$ cat config.mk
export PLATFORM = ihp-sg13g2
export DESIGN_NAME = arbiter8_round_robin
export DESIGN_NICKNAME = d
export VERILOG_FILES = /design/src/rtl/arbiter8_round_robin.sv
export SDC_FILE = /design/constraint.sdc
export NUM_CORES = 1
export LEC_CHECK = 0
export BUFFER_PORTS_ARGS = -buffer_cell sg13g2_buf_4
export CAP_MARGIN = 15
export CORE_MARGIN = 25
export CORE_UTILIZATION = 57
export CTS_CLUSTER_SIZE = 8
export DETAILED_ROUTE_END_ITERATION = 10
export HOLD_SLACK_MARGIN = 0.1
export PLACE_DENSITY_LB_ADDON = 0.12
export SKIP_LAST_GASP = 1
export SYNTH_ARGS = -nofsm -noshare
export SYNTH_HDL_FRONTEND = slang
export SYNTH_SLANG_ARGS = --single-unit
export TNS_END_PERCENT = 50
$ cat constraint.sdc
create_clock -name clk -period 1.9 [get_ports clk]
set_input_delay 0.095 -clock clk [delete_from_list [all_inputs] [get_ports clk]]
set_output_delay 0.095 -clock clk [all_outputs]
set_load 0.1 [all_outputs]
$ cat src/rtl/arbiter8_round_robin.sv
// ---------------------------------------------------------------------------
// arbiter8_round_robin
//
// Round-robin arbiter sharing one resource among eight requesters. A winner
// is picked from IDLE, the grant is held until the holder signals done or
// withdraws its request, and priority then rotates to the requester after
// the one just served. Each grant is followed by a mandatory idle cycle.
//
// Optional feature (compile-time macro ARB_TIMEOUT_EN):
//   When defined, a hold watchdog forces release after HOLD_MAX granted
//   cycles and pulses timeout for one cycle. When undefined, the watchdog
//   logic is absent and timeout is tied low.
//
// Parameters:
//   HOLD_MAX     max granted cycles before forced release (2..255),
//                used only with ARB_TIMEOUT_EN
//
// Ports:
//   clk          rising-edge clock
//   rst          asynchronous active-high reset
//   req[7:0]     request vector, bit i = requester i
//   done         holder finished; only looked at while a grant is active
//   grant[7:0]   registered one-hot grant, zero when idle
//   grant_idx    binary index of the holder (valid with grant_valid)
//   grant_valid  a grant is active
//   timeout      one-cycle pulse after a watchdog forced release
// ---------------------------------------------------------------------------
module arbiter8_round_robin #(
  parameter int HOLD_MAX = 16
) (
  input  logic       clk,
  input  logic       rst,
  input  logic [7:0] req,
  input  logic       done,
  output logic [7:0] grant,
  output logic [2:0] grant_idx,
  output logic       grant_valid,
  output logic       timeout
);

  localparam logic [0:0] ST_IDLE  = 1'b0;
  localparam logic [0:0] ST_GRANT = 1'b1;

  logic [0:0]  r_state;
  logic [2:0]  r_ptr;
  logic [7:0]  r_grant;
  logic [2:0]  r_idx;
  logic        r_valid;

  logic [15:0] w_req2;
  logic [7:0]  w_rot;
  logic [2:0]  w_off;
  logic        w_any;
  logic [2:0]  w_winner;
  logic [7:0]  w_dec;
  logic        w_rel_norm;
  logic        w_expire;
  logic        w_release;

  // Rotate the request vector so bit 0 of w_rot is requester r_ptr; the
  // lowest set bit of w_rot is then the round-robin winner's offset.
  assign w_req2 = {req, req};
  assign w_rot  = w_req2[r_ptr +: 8];
  assign w_any  = |req;

  always_comb begin
    w_off = 3'd0;
    for (int k = 7; k >= 0; k--) begin
      if (w_rot[k]) begin
        w_off = 3'(k);
      end
    end
  end

  // Offset is added modulo 8, giving the absolute winner index.
  assign w_winner = r_ptr + w_off;

  // 3-to-8 decode of the winner: index i drives bit i.
  generate
    for (genvar gi = 0; gi < 8; gi++) begin : g_dec
      assign w_dec[gi] = (w_winner == 3'(gi));
    end
  endgenerate

  // Normal release: holder finished or withdrew its request.
  assign w_rel_norm = done | ~req[r_idx];

`ifdef ARB_TIMEOUT_EN
  logic [7:0] r_hcnt;
  logic       r_timeout;

  // Expiry only counts as a forced release when nothing else releases the
  // grant on the same edge, so a coinciding done leaves timeout low.
  assign w_expire = (r_hcnt == 8'(HOLD_MAX - 1)) & ~w_rel_norm;

  always_ff @(posedge clk or posedge rst) begin
    if (rst) begin
      r_hcnt    <= 8'd0;
      r_timeout <= 1'b0;
    end else begin
      r_timeout <= (r_state == ST_GRANT) & w_expire;
      if (r_state == ST_GRANT && !w_release) begin
        r_hcnt <= r_hcnt + 8'd1;
      end else begin
        r_hcnt <= 8'd0;
      end
    end
  end

  assign timeout = r_timeout;
`else
  assign w_expire = 1'b0;
  assign timeout  = 1'b0;
`endif

  assign w_release = w_rel_norm | w_expire;

  always_ff @(posedge clk or posedge rst) begin
    if (rst) begin
      r_state <= ST_IDLE;
      r_ptr   <= 3'd0;
      r_grant <= 8'h00;
      r_idx   <= 3'd0;
      r_valid <= 1'b0;
    end else begin
      case (r_state)
        ST_IDLE: begin
          if (w_any) begin
            r_state <= ST_GRANT;
            r_idx   <= w_winner;
            r_grant <= w_dec;
            r_valid <= 1'b1;
          end
        end
        ST_GRANT: begin
          // Other requesters are ignored here; new arbitration only
          // happens from IDLE, which enforces the turnaround gap.
          if (w_release) begin
            r_state <= ST_IDLE;
            r_grant <= 8'h00;
            r_valid <= 1'b0;
            r_ptr   <= r_idx + 3'd1;
          end
        end
        default: begin
          r_state <= ST_IDLE;
          r_grant <= 8'h00;
          r_valid <= 1'b0;
        end
      endcase
    end
  end

  assign grant       = r_grant;
  assign grant_idx   = r_idx;
  assign grant_valid = r_valid;

endmodule

; Word level (Yosys, flattened, before mapping)
; Index checks and enable logic that the tools add are counted.
[word_totals]
register_bits = 16
[classes]
addsub = 2
magnitude_cmp = 1
n_eq_ne = 9
n_shift = 1
muxes = 19
bitwise_logic = 3
n_reduce_logical = 5
[op_table]
columns = cell, count
row1 = two-way mux 3 bit, 8
row2 = two-way mux 8 bit, 2
row3 = case mux 8 bit (2 select lines), 1
row4 = variable part select 16 x 4 -> 8 bit, 1
row5 = "equality test 3 bit, second input constant", 4
row6 = OR reduction 8 bit, 1
row7 = "equality test 3 x 2 -> 1 bit, second input constant", 2
row8 = AND reduction 2 bit, 3
row9 = two-way mux 1 bit, 5
row10 = "< comparator 3 x 4 -> 1 bit, second input constant", 1
row11 = case mux 1 bit (2 select lines), 2
row12 = "adder 3 x 1 -> 3 bit, second input constant", 1
row13 = adder 3 bit, 1
row14 = binary-select mux 1 bit (select 3 bit), 1
row15 = "equality test 3 x 1 -> 1 bit, second input constant", 1
row16 = zero test 3 bit, 1
row17 = "inequality test 2 x 1 -> 1 bit, second input constant", 1
row18 = "inequality test 2 bit, second input constant", 1
row19 = inverter 1 bit, 2
row20 = OR 1 bit, 1

; Depth between registers and ports, before layout
; Gate-level depths: netlist (run 1).
[logic_depth]
depth_word = 13
depth_mapped = 12
depth_no_buf = 9

; Least setup slack after synthesis (run 1)
; OpenSTA, ideal clock, no wires.
[synth_path]
kind = reg-to-reg
from = register r_ptr[1]
to = register r_idx[2], in the netlist grant_idx[2]
setup_time_ns = 0.127
arrival_time_ns = 1.601
t_required_ns = 1.773
path_slack_ns = 0.173
path_stages_with_launch = 12
path_buffers = 2
synth_period_minus_slack_ns = 1.727
path_cell_list = dfrbpq_1 -> buf_16 -> mux2_2 -> mux4_1 -> nor2_1 -> and4_1 -> o21ai_1 -> a22oi_1 -> buf_4 -> o21ai_1 -> xnor2_1 -> mux2_1
[synth_between]
elab_chain_len = 10
[synth_rtl]
columns = item, line_no
row1 = from (decl), 45  ; logic [2:0] r_ptr;
row2 = from (signal assigned), 142  ; r_ptr <= r_idx + 3'd1;
row3 = variable part select 16 x 4 -> 8 bit, 63  ; assign w_rot = w_req2[r_ptr +: 8];
row4 = two-way mux 3 bit (8 in a row), 69  ; if (w_rot[k]) begin
row5 = adder 3 bit *, 76  ; assign w_winner = r_ptr + w_off;
row6 = to (signal assigned), 130  ; r_idx <= w_winner;
row7 = to (decl), 47  ; logic [2:0] r_idx;
; Mark *: on every way between the ends. The rest lies on a longest branch, timed or not.
; A chain may end at the register's enable or synchronous reset.

; Worst setup path in the final report (run 1)
[layout_path]
from = register r_ptr[1]
to = register r_grant[4], in the netlist grant[4]
[layout_between]
elab_chain_len = 13
[layout_rtl]
columns = item, line_no
row1 = variable part select 16 x 4 -> 8 bit, 63
row2 = two-way mux 3 bit (8 in a row), 69
row3 = adder 3 bit *, 76
row4 = equality test 3 bit *, 81  ; assign w_dec[gi] = (w_winner == 3'(gi));
row5 = two-way mux 8 bit *, 128  ; if (w_any) begin
row6 = case mux 8 bit (2 select lines) *, 126  ; case (r_state)
row7 = to (signal assigned), 131  ; r_grant <= w_dec;
row8 = to (decl), 46  ; logic [7:0] r_grant;
; Mark *: on every way between the ends. The rest lies on a longest branch, timed or not. The select of a mux whose other input is x is not followed.

==> impl_summary.log, run 1 <==
[metrics] clock-pin slew of the registers on the worst-case setup and hold paths: 50 ps
[metrics] Via density: 6.31
[metrics] synthesized area per cell: 15.7 um2
[metrics] Worst-Margin Slew: ~300 ps
[metrics] Overflow after GRT: 0
[metrics] All-Layer GR Usage: 5.29%
[metrics] final antenna-violating net count: 0
[metrics] xor-xnor portion of the synthesized cell area: 4.33%
[metrics] Core ar.: 0.00383 mm2
[metrics] Metal2 wire length: 2.42 mm
[metrics] Fmax achieved: approximately 540 MHz
[metrics] Compound-Gate Fraction of Synth Area: 12.8%
[metrics] Synth area leaders: sg13g2_dfrbpq_1 (33%), sg13g2_mux4_1 (8.1%), sg13g2_o21ai_1 (7.7%), sg13g2_mux2_2 (7.7%), sg13g2_mux2_1 (5.4%)
[metrics] DP Wirelength: 3.75 mm
[metrics] combinational family with the most area after synthesis: multiplexers
[metrics] clock tree from TritonCTS: done
[metrics] count of boundary I/O pins: 24
[metrics] first-pass iteration count of the detailed router: 4
[metrics] initial cell density of the core: approximately three fifths
[metrics] CTS root buffer: sg13g2_buf_2
[metrics] dominant cell type by area after synthesis: sg13g2_dfrbpq_1
[metrics] overall die height: 114 um
[metrics] sequential area share after synthesis: 33.4%
[metrics] cell area after synthesis: 0.00235 mm2
[metrics] cell area after layout: 0.00275 mm2
[metrics] number of buffers created by CTS: 5
[metrics] Final TNS setup: 0 ps
[metrics] most used flip-flop cell after synthesis: sg13g2_dfrbpq_1
[metrics] WL Metal4: 136 um
[metrics] Max Cap Violations: 0
[metrics] cts-stage hold buffer count: 0
[metrics] well tap count: 0
[metrics] required time reported for the critical path endpoint: about 2000 ps
[metrics] number of max-fanout violations in the final report: 0
[metrics] die area: around 0.013 mm2
[metrics] Synth Instances: 149
[metrics] time the worst path needs with I/O delays and setup: 1860 ps
[metrics] Die W: approximately 110 um
[metrics] total of fill cells in the finished design: 172
[metrics] number of violations reported at the end of detailed-routing iteration 0: around 110
[metrics] insertion delay to the later sink of the worst-skew pair: about 190 ps
[metrics] total power of the final layout: 2.41 mW
[metrics] number of synthesized register bits: 16
[metrics] largest net degree at the start of global routing: 9
[metrics] number of input and output port buffers inserted: 22
[metrics] power per standard cell area: 876 mW/mm2
[metrics] maximum vdd ir drop: 9350 uV
[metrics] Synthesized Nets: 160
[metrics] total number of yosys warnings: 1
[metrics] startpoint types: flip-flop
[metrics] area growth from synthesis to final layout: 17.3%
[metrics] top cell type's share of synthesized area: around 33%
[metrics] site row count: 16
[metrics] final standard cell count with taps included and fillers excluded: 186
[metrics] antenna violations before repair: 0
[metrics] worst slack, placed: 31.3 ps
[metrics] final worst-path setup slack: about 38 ps
[metrics] count of final hold-check violations: 0
[metrics] largest driver fanout on the critical path: 5
[metrics] footprint of the flip-flops and latches: ~800 um2
[metrics] H-tree levels: 2
[metrics] count of placed standard cells including taps: about 180
[metrics] type of the worst setup path: reg2reg
[metrics] Max Clock Skew: 6.95 ps
[metrics] type of the tightest min-delay check: in2async
[metrics] Metal3 wire length: 2.20 mm
[metrics] status: finished, final reports clean
[metrics] multi-input gate area in the final layout: 0.00138 mm2
[metrics] total clock sinks: 16
[metrics] final setup vio count: 0
[metrics] Slew Limit Headroom: about nine tenths
[metrics] Crit. End Element: flip-flop
[metrics] maximum root-to-sink buffer count: 2
[metrics] number of DRC violations after detailed routing: 0
[metrics] fraction of layout instances using a drive strength above 1: 21.5%
[metrics] crit path cell chain: buf_1 -> mux2_2 -> mux4_1 -> nor2_1 -> and4_1 -> o21ai_1 -> a22oi_1 -> buf_1 -> nand3_1 -> a21o_1 -> o21ai_1
[metrics] critical path's largest stage delay: 230 ps
[metrics] Final Net Count: between 150 and 200
[metrics] first-pass GRT wire length: about 7.5 mm
[metrics] cell area after placement: 0.00266 mm2
[metrics] number of pins with negative max-slew slack in the final report: 0
[metrics] critical path arrival: 1910 ps
[metrics] worst reg-to-reg setup slack: between 30 and 40 ps
[metrics] number of distinct library cell variants in the gate-level netlist after synthesis: 27
[metrics] weighted congestion at the end of routability-driven global placement: 0.507
[metrics] total leakage power: 89.2 nW
[metrics] Routed wire per std cell: 25.6 um
[metrics] overall routed net length: between 4 and 5 mm
[metrics] number of global-route vias before repair: 1168
[metrics] area share of and/or/nand/nor cells after synthesis: between 20% and 30%
[metrics] hold_ws: 213 ps
[metrics] vias after detailed routing: 1173
[metrics] slowest library cell on the worst path: sg13g2_dfrbpq_2
[metrics] portion of the clock cycle consumed by the worst path in the final layout: 98.0%
[metrics] share of the core filled with cells in the final layout: 71.8%
[metrics] setup repair after global routing missed its margin: yes
[metrics] antenna cell count: 0
[metrics] mux contribution to synthesized area: between 20% and 30%
-- cells in the final DEF (no fill, tap or decap), drive strengths merged --
cell type and count:
a21oi 5, buf 45, nand2 17, o21ai 20
nand2b 4, dfrbpq 16, xnor2 5, nand4 1
and4 1, mux4 5, a21o 4, and2 4
nor2b 1, xor2 2, nor4 2, nand3 8
or2 3, and3 1, mux2 16, nor2 11
tielo 1, nand3b 3, a22oi 2, inv 9
-- cells in the mapped netlist (5+ instances only) --
library cell,instances
sg13g2_a21oi_1,5
sg13g2_nand2_1,17
sg13g2_mux2_2,9
sg13g2_xnor2_1,5
sg13g2_mux2_1,7
sg13g2_dfrbpq_1,16
sg13g2_o21ai_1,20
sg13g2_nand3_1,8
sg13g2_inv_1,9
sg13g2_nor2_1,11
sg13g2_mux4_1,5
-- flip-flops by register name, summed over array words and instances (netlist names) --
register / count
grant_valid: 1
grant: 8
grant_idx: 3
r_state: 1
r_ptr: 3
-- logic make-up after synthesis --
| logic type | count (synthesis) |
|---|---|
| muxes | 21 |
| AOI/OAI and AO/OA | 31 |
| other | 1 |
| and+or+nand+nor | 56 |
| DFF | 16 |
| xor gates and xnor gates | 7 |
| buffers and inverters | 17 |
-- timing repair --
| item | 4_1_cts | 5_1_grt |
|---|---|---|
| setup endpoints to repair | 1 | 11 |
| setup buffers | 0 | 6 |
| resized for setup | 1 | 1 |
| pin swaps | 1 | 10 |
-- worst max-delay path: cells and delay by family (launching register included) --
kind | cells | cell delay (ps)
and+or+nand+nor | 3 | 350
AOI/OAI and AO/OA | 4 | 490
buffers and inverters | 2 | 240
DFF | 1 | 230
muxes | 2 | 430
-- routing by layer --
layer / part of all wire, % / GRT usage (%)
Metal4: 2.9 / 0
Metal5: 0.13 / 0
Metal3: 46 / 8.41
Metal2: 51 / 13.3
-- path summary, 6_finish.rpt --
path	cells after the start	startpoint	end
min	2	rst	r_state
min reg2reg	2	grant[6]	grant[6]
max reg2reg	11	r_ptr[1]	grant[4]
max in group asynchronous	4	rst	grant[0]
max	11	r_ptr[1]	grant[4]
min in group clk	5	req[4]	r_state
-- report_power, final --
| group | internal [mW] | total, mW | switching (mW) |
|---|---|---|---|
| sequential | 0.648 | 0.748 | 0.100 |
| combinational | 0.664 | 1.54 | 0.874 |
| clock | 0.0520 | 0.126 | 0.0737 |
-- final cells by class --
class | instances | area share, %
Timing Repair Buffer | 40 | 17.5
Multi-Input combinational cell | 115 | 50.2
Sequential cell | 16 | 28.5
Tie cell | 1 | 0.264
Inverter | 9 | 1.85
Clock buffer | 5 | 1.65
No activity file was read; power rests on OpenSTA's default activity.
==> inputs of run 2 (changes only) <==
Settings changed: HOLD_SLACK_MARGIN 0.1 to not set, MAX_ROUTING_LAYER set to Metal4.
==> run 2 against run 1 <==
Clock power is essentially flat; non-clock buffer count stayed put; largest cell class unchanged; sequential power is essentially flat; global-route usage grew 2.1 points.
==> impl_summary.log, run 2 (synthesis gave the netlist of run 1 again) <==
[metrics] power per standard cell area: 873 mW/mm2
[metrics] All-Layer GR Usage: 7.44%
[metrics] clock tree from TritonCTS: done
[metrics] largest net degree at the start of global routing: 9
[metrics] DP Wirelength: 3.75 mm
[metrics] number of pins with negative max-slew slack in the final report: 0
[metrics] Final Net Count: 199
[metrics] Core ar.: 0.00383 mm2
[metrics] initial cell density of the core: 61.2%
[metrics] critical path's largest stage delay: between 200 and 250 ps
[metrics] max FFs per register: 8
[metrics] fraction of layout instances using a drive strength above 1: 22.0%
[metrics] number of global-route vias before repair: 1175
[metrics] number of max-fanout violations in the final report: 0
[metrics] dominant delay contributor by cell family on the critical path: compound AO/OA/AOI/OAI gates
[metrics] final worst-path setup slack: 48.1 ps
[metrics] well tap count: 0
[metrics] worst reg-to-reg setup slack: 50 ps
[metrics] overall routed net length: 4.74 mm
[metrics] clock network fraction of total power: 5.2%
[metrics] overall die height: 114 um
[metrics] number of DRC violations after detailed routing: 0
[metrics] Die W: 114 um
[metrics] final antenna-violating net count: 0
[metrics] antenna violations before repair: 0
[metrics] weighted congestion at the end of routability-driven global placement: roughly 0.62
[metrics] multi-input gate area in the final layout: approximately 0.0014 mm2
[metrics] time the worst path needs with I/O delays and setup: 1850 ps
[metrics] worst slack, placed: about 31 ps
[metrics] most common library cell in the layout ignoring fill and taps: sg13g2_buf_4
[metrics] maximum root-to-sink buffer count: 2
[metrics] highest-count cells in the layout ignoring fill and taps: sg13g2_buf_4 (22), sg13g2_o21ai_1 (20), sg13g2_nand2_1 (17)
[metrics] Overflow after GRT: 0
[metrics] critical path arrival: 1910 ps
[metrics] number of buffers created by CTS: 5
[metrics] CTS root buffer: sg13g2_buf_2
[metrics] die area: 0.0130 mm2
[metrics] slowest library cell on the worst path: sg13g2_dfrbpq_2
[metrics] type of the tightest min-delay check: in2async
[metrics] status: finished, final reports clean
[metrics] total leakage power: 88.5 nW
[metrics] CP Buf/Inv Count: 2
[metrics] Comb pwr share: 63.7%
[metrics] required time reported for the critical path endpoint: 1950 ps
[metrics] Most common cell on crit path: sg13g2_o21ai_1
[metrics] final setup vio count: 0
[metrics] setup repair after global routing missed its margin: yes
[metrics] largest driver fanout on the critical path: 5
[metrics] total clock sinks: 16
[metrics] vias after detailed routing: 1197
[metrics] Max Clock Skew: around 6.4 ps
[metrics] H-tree levels: 2
[metrics] number of violations reported at the end of detailed-routing iteration 0: 122
[metrics] Slew Limit Headroom: 88.0%
[metrics] count of boundary I/O pins: 24
[metrics] Crit. End Element: flip-flop
[metrics] Fmax achieved: 540 MHz
[metrics] site row count: 16
[metrics] insertion delay to the later sink of the worst-skew pair: roughly 190 ps
[metrics] sw frac: 43.4%
[metrics] Routed wire per std cell: 25.5 um
[metrics] footprint of the flip-flops and latches: 786 um2
[metrics] number of input and output port buffers inserted: 22
[metrics] clock-pin slew of the registers on the worst-case setup and hold paths: roughly 50 ps
[metrics] net switching power: 1.04 mW
[metrics] antenna cell count: 0
[metrics] total of fill cells in the finished design: 175
[metrics] portion of the clock cycle consumed by the worst path in the final layout: 97.5%
[metrics] internal power: roughly 1.4 mW
[metrics] cell area after layout: 0.00275 mm2
[metrics] first-pass GRT wire length: approximately 7.5 mm
[metrics] first-pass iteration count of the detailed router: 4
[metrics] maximum vdd ir drop: about 9400 uV
[metrics] crit path cell chain: buf_2 -> mux2_2 -> mux4_1 -> nor2_1 -> and4_1 -> o21ai_1 -> a22oi_1 -> buf_1 -> nand3_1 -> a21o_1 -> o21ai_1
[metrics] type of the worst setup path: reg2reg
[metrics] startpoint types: flip-flop
[metrics] area growth from synthesis to final layout: 17.4%
[metrics] cell area after placement: 0.00266 mm2
[metrics] Max Cap Violations: 0
[metrics] Via density: 6.44
[metrics] count of final hold-check violations: 0
[metrics] share of total power in sequential cells: 31.1%
[metrics] Worst-Margin Slew: 301 ps
## run 2: final timing paths
kind,start,endpoint,cells past startpoint
worst max-delay path,r_ptr[1],grant[4],11
worst min-delay path,rst,r_state,2
worst max register to register,r_ptr[1],grant[4],11
worst min register to register,grant[6],grant[6],2
max in group asynchronous,rst,grant[0],4
min in group clk,req[1],r_state,5
## run 2: area by class of cell
| type | count | area share, % |
|---|---|---|
| inverter | 9 | 1.84 |
| tie | 1 | 0.264 |
| sequential | 16 | 28.5 |
| multi-input combinational | 115 | 50.1 |
| clock buffer | 5 | 1.65 |
| timing repair buffer | 40 | 17.6 |
## run 2: per-stage QoR
stage	hold WS (ps)	TNS (ps)	instances	util, %	power, mW
6_report	212	0	186	71.9	2.40
5_1_grt	214	-587	186	71.9	2.56
4_1_cts	210	0	180	70.6	2.36
3_5_place_dp	280	0	175	69.4	2.23
3_3_place_gp	279	0	175	69.4	2.20
2_1_floorplan	284	0	149	-	1.95
## run 2: metal layers
metal	up-vias	track usage [%]	routed length, um
Metal5	-	-	0
Metal4	0	0	181
Metal3	41	8.38	2190
Metal2	547	13.6	2370
Metal1	609	-	-
## run 2: power groups by stage
stage | registers [mW] | clock network (mW) | logic, mW
finish | 0.747 | 0.126 | 1.53
global route | 0.759 | 0.142 | 1.65
CTS | 0.749 | 0.129 | 1.49
detailed placement | 0.754 | 0 | 1.48
global placement | 0.748 | 0 | 1.46
floorplan | 0.977 | 0 | 0.971
## run 2: repair_timing
action | CTS | global route
gates resized for setup | 1 | 1
setup buffers | 0 | 6
hold buffers | 0 | 0
endpoints found under the hold margin | 0 | 0
endpoints found under the setup margin | 1 | 11
pin swaps | 1 | 10
==> inputs of run 3 (changes only) <==
Settings changed: GPL_TIMING_DRIVEN set to 0, PLACE_DENSITY_LB_ADDON 0.12 to 0.08.
==> run 3 against run 2 <==
The flow now finishes with violations (negative setup slack); global-route usage rose by 0.41 points; clock power fell by 4%; worst hold slack got worse by 78 ps; non-clock buffer count rose by 11; die area did not move; total power rose by 9.1%; fmax fell by 4.5%; first-iteration DRC count fell by 30%; cell area rose by 7.0%; register-to-register slack got worse by 90 ps.
==> impl_summary.log, run 3 (synthesis gave the netlist of run 1 again) <==
[metrics] maximum vdd ir drop: 6830 uV
[metrics] Routed wire per std cell: 25.1 um
[metrics] number of DRC violations after detailed routing: 0
[metrics] total leakage power: around 78 nW
[metrics] Max Cap Violations: 0
[metrics] final setup vio count: 7
[metrics] clock-pin slew of the registers on the worst-case setup and hold paths: 50 ps
[metrics] required time reported for the critical path endpoint: 1940 ps
[metrics] clock tree from TritonCTS: done
[metrics] first-pass iteration count of the detailed router: 4
[metrics] count of final hold-check violations: 0
[metrics] All-Layer GR Usage: 7.84%
[metrics] type of the worst setup path: reg2reg
[metrics] share of total power in sequential cells: 27.5%
[metrics] path depth of the worst reg2reg path: 13
[metrics] overall die height: 114 um
[metrics] number of buffers created by CTS: 5
[metrics] worst reg-to-reg setup slack: -40 ps
[metrics] fraction of layout instances using a drive strength above 1: between 20% and 30%
[metrics] net switching power: 1.10 mW
[metrics] Worst-Margin Slew: 344 ps
[metrics] Via density: between 6 and 7
[metrics] number of violations reported at the end of detailed-routing iteration 0: 85
[metrics] weighted congestion at the end of routability-driven global placement: 0.638
[metrics] DP Wirelength: 3.86 mm
[metrics] insertion delay to the later sink of the worst-skew pair: 180 ps
[metrics] sw frac: 41.9%
[metrics] final worst-path setup slack: -39.0 ps
[metrics] antenna cell count: 0
[metrics] CTS root buffer: sg13g2_buf_2
[metrics] Max Clock Skew: 6.88 ps
[metrics] Core ar.: 0.00383 mm2
[metrics] largest net degree at the start of global routing: 9
[metrics] number of max-fanout violations in the final report: 0
[metrics] startpoint types: flip-flop
[metrics] Slew Limit Headroom: 86.3%
[metrics] reg-to-reg endpoint: grant[1]
[metrics] power per standard cell area: 890 mW/mm2
[metrics] share of the core filled with cells in the final layout: 76.9%
[metrics] first element of the critical path: r_ptr[1]
[metrics] maximum root-to-sink buffer count: 2
[metrics] highest-count cells in the layout ignoring fill and taps: sg13g2_buf_4 (26), sg13g2_o21ai_1 (20), sg13g2_buf_1 (18)
[metrics] type of the tightest min-delay check: in2async
[metrics] most common library cell in the layout ignoring fill and taps: sg13g2_buf_4
[metrics] antenna violations before repair: 0
[metrics] portion of the clock cycle consumed by the worst path in the final layout: 102%
[metrics] Fmax achieved: 516 MHz
[metrics] number of pins with negative max-slew slack in the final report: 0
[metrics] critical path arrival: about 2000 ps
[metrics] H-tree levels: 2
[metrics] setup repair after global routing missed its margin: yes
[metrics] total power of the final layout: 2.62 mW
[metrics] Final Net Count: 210
[metrics] first-pass GRT wire length: approximately 8 mm
[metrics] vias after detailed routing: 1227
[metrics] total clock sinks: 16
[metrics] time the worst path needs with I/O delays and setup: 1940 ps
[metrics] Comb pwr share: 67.9%
[metrics] clock network fraction of total power: roughly 4.6%
[metrics] initial cell density of the core: roughly 61%
[metrics] final antenna-violating net count: 0
[metrics] max FFs per register: 8
[metrics] area growth from synthesis to final layout: 25.7%
[metrics] largest driver fanout on the critical path: 8
[metrics] overall routed net length: 4.94 mm
[metrics] count of boundary I/O pins: 24
[metrics] Die W: about 110 um
[metrics] die area: 0.0130 mm2
[metrics] site row count: 16
[metrics] well tap count: 0
[metrics] worst slack, placed: -314 ps
[metrics] Overflow after GRT: 0
[metrics] violations in the final reports: negative setup slack
[metrics] Crit. End Element: flip-flop
[metrics] number of input and output port buffers inserted: 22
[metrics] worst reg2reg path startpoint: r_ptr[1]
[metrics] status: finished, violations left
[metrics] number of global-route vias before repair: 1333
[metrics] internal power: approximately 1.5 mW
==> run 3: cell count changes in the layout (fill, tap and decap cells not counted) <==
cell,change
sg13g2_inv_1,+1
sg13g2_and3_2,+1
sg13g2_inv_2,-1
sg13g2_buf_16,+2
sg13g2_nor2_1,-2
sg13g2_buf_1,+3
sg13g2_nor2_2,+2
sg13g2_and3_1,-1
sg13g2_buf_2,+2
sg13g2_buf_4,+4
==> run 3: area by class of cell <==
cell class | instances | area (um2)
tie | 1 | 7.26
multi-input combinational | 115 | 1390
inverter | 9 | 49.0
timing repair buffer | 43 | 548
clock buffer | 5 | 45.4
buffer | 8 | 125
fill | 177 | 884
sequential | 16 | 786
==> run 3: power by group through the flow <==
stage               clock network (mW)  logic (mW)  registers [mW]
floorplan                            0       0.971           0.977
global placement                     0        1.49           0.721
detailed placement                   0        1.56           0.728
CTS                              0.128        1.70           0.719
global route                     0.141        1.91           0.730
finish                           0.121        1.78           0.720
==> run 3: stage by stage <==
| step | area [um2] | TNS [ps] | instances | hold slack [ps] |
|---|---|---|---|---|
| 3_3_place_gp | 2670 | -30.3 | 171 | 274 |
| 2_1_floorplan | 2350 | 0 | 149 | 284 |
| 3_5_place_dp | 2720 | -2540 | 178 | 279 |
| 6_report | 2950 | -117 | 197 | 134 |
| 4_1_cts | 2890 | 0 | 194 | 128 |
| 5_1_grt | 2950 | -1080 | 197 | 117 |
==> run 3: how the worst max path moves through the flow <==
stage                               to  cells past startpoint
final                         grant[1]                     13
after CTS                     grant[1]                     14
after global placement    grant_idx[2]                     11
after global routing      grant_idx[2]                     13
after detailed placement  grant_idx[2]                     12
after floorplan           grant_idx[2]                     11
==> run 3: worst max-delay path, cell delays in order (launching register included) <==
cell and delay [ps]:
sg13g2_dfrbpq_2 220, sg13g2_buf_16 80, sg13g2_buf_16 70, sg13g2_mux2_2 210
sg13g2_mux4_1 210, sg13g2_nor2_2 60, sg13g2_and4_1 160, sg13g2_o21ai_1 70
sg13g2_a22oi_1 110, sg13g2_buf_4 130, sg13g2_buf_8 70, sg13g2_xnor2_1 120
sg13g2_nand3_1 150, sg13g2_o21ai_1 140
==> run 3: routing by layer <==
| layer | vias up | routed length [um] | track usage (%) |
|---|---|---|---|
| Metal5 | - | 0 | - |
| Metal4 | 0 | 128 | 0 |
| Metal1 | 633 | - | - |
| Metal3 | 30 | 2280 | 8.92 |
| Metal2 | 564 | 2530 | 14.3 |
==> run 3: timing repair <==
action / CTS / global route
hold buffers: 0 / 0
pin swaps: 6 / 10
setup endpoints to repair: 11 / 11
setup buffers: 11 / 3
resized for setup: 5 / 6
endpoints found under the hold margin: 0 / 0
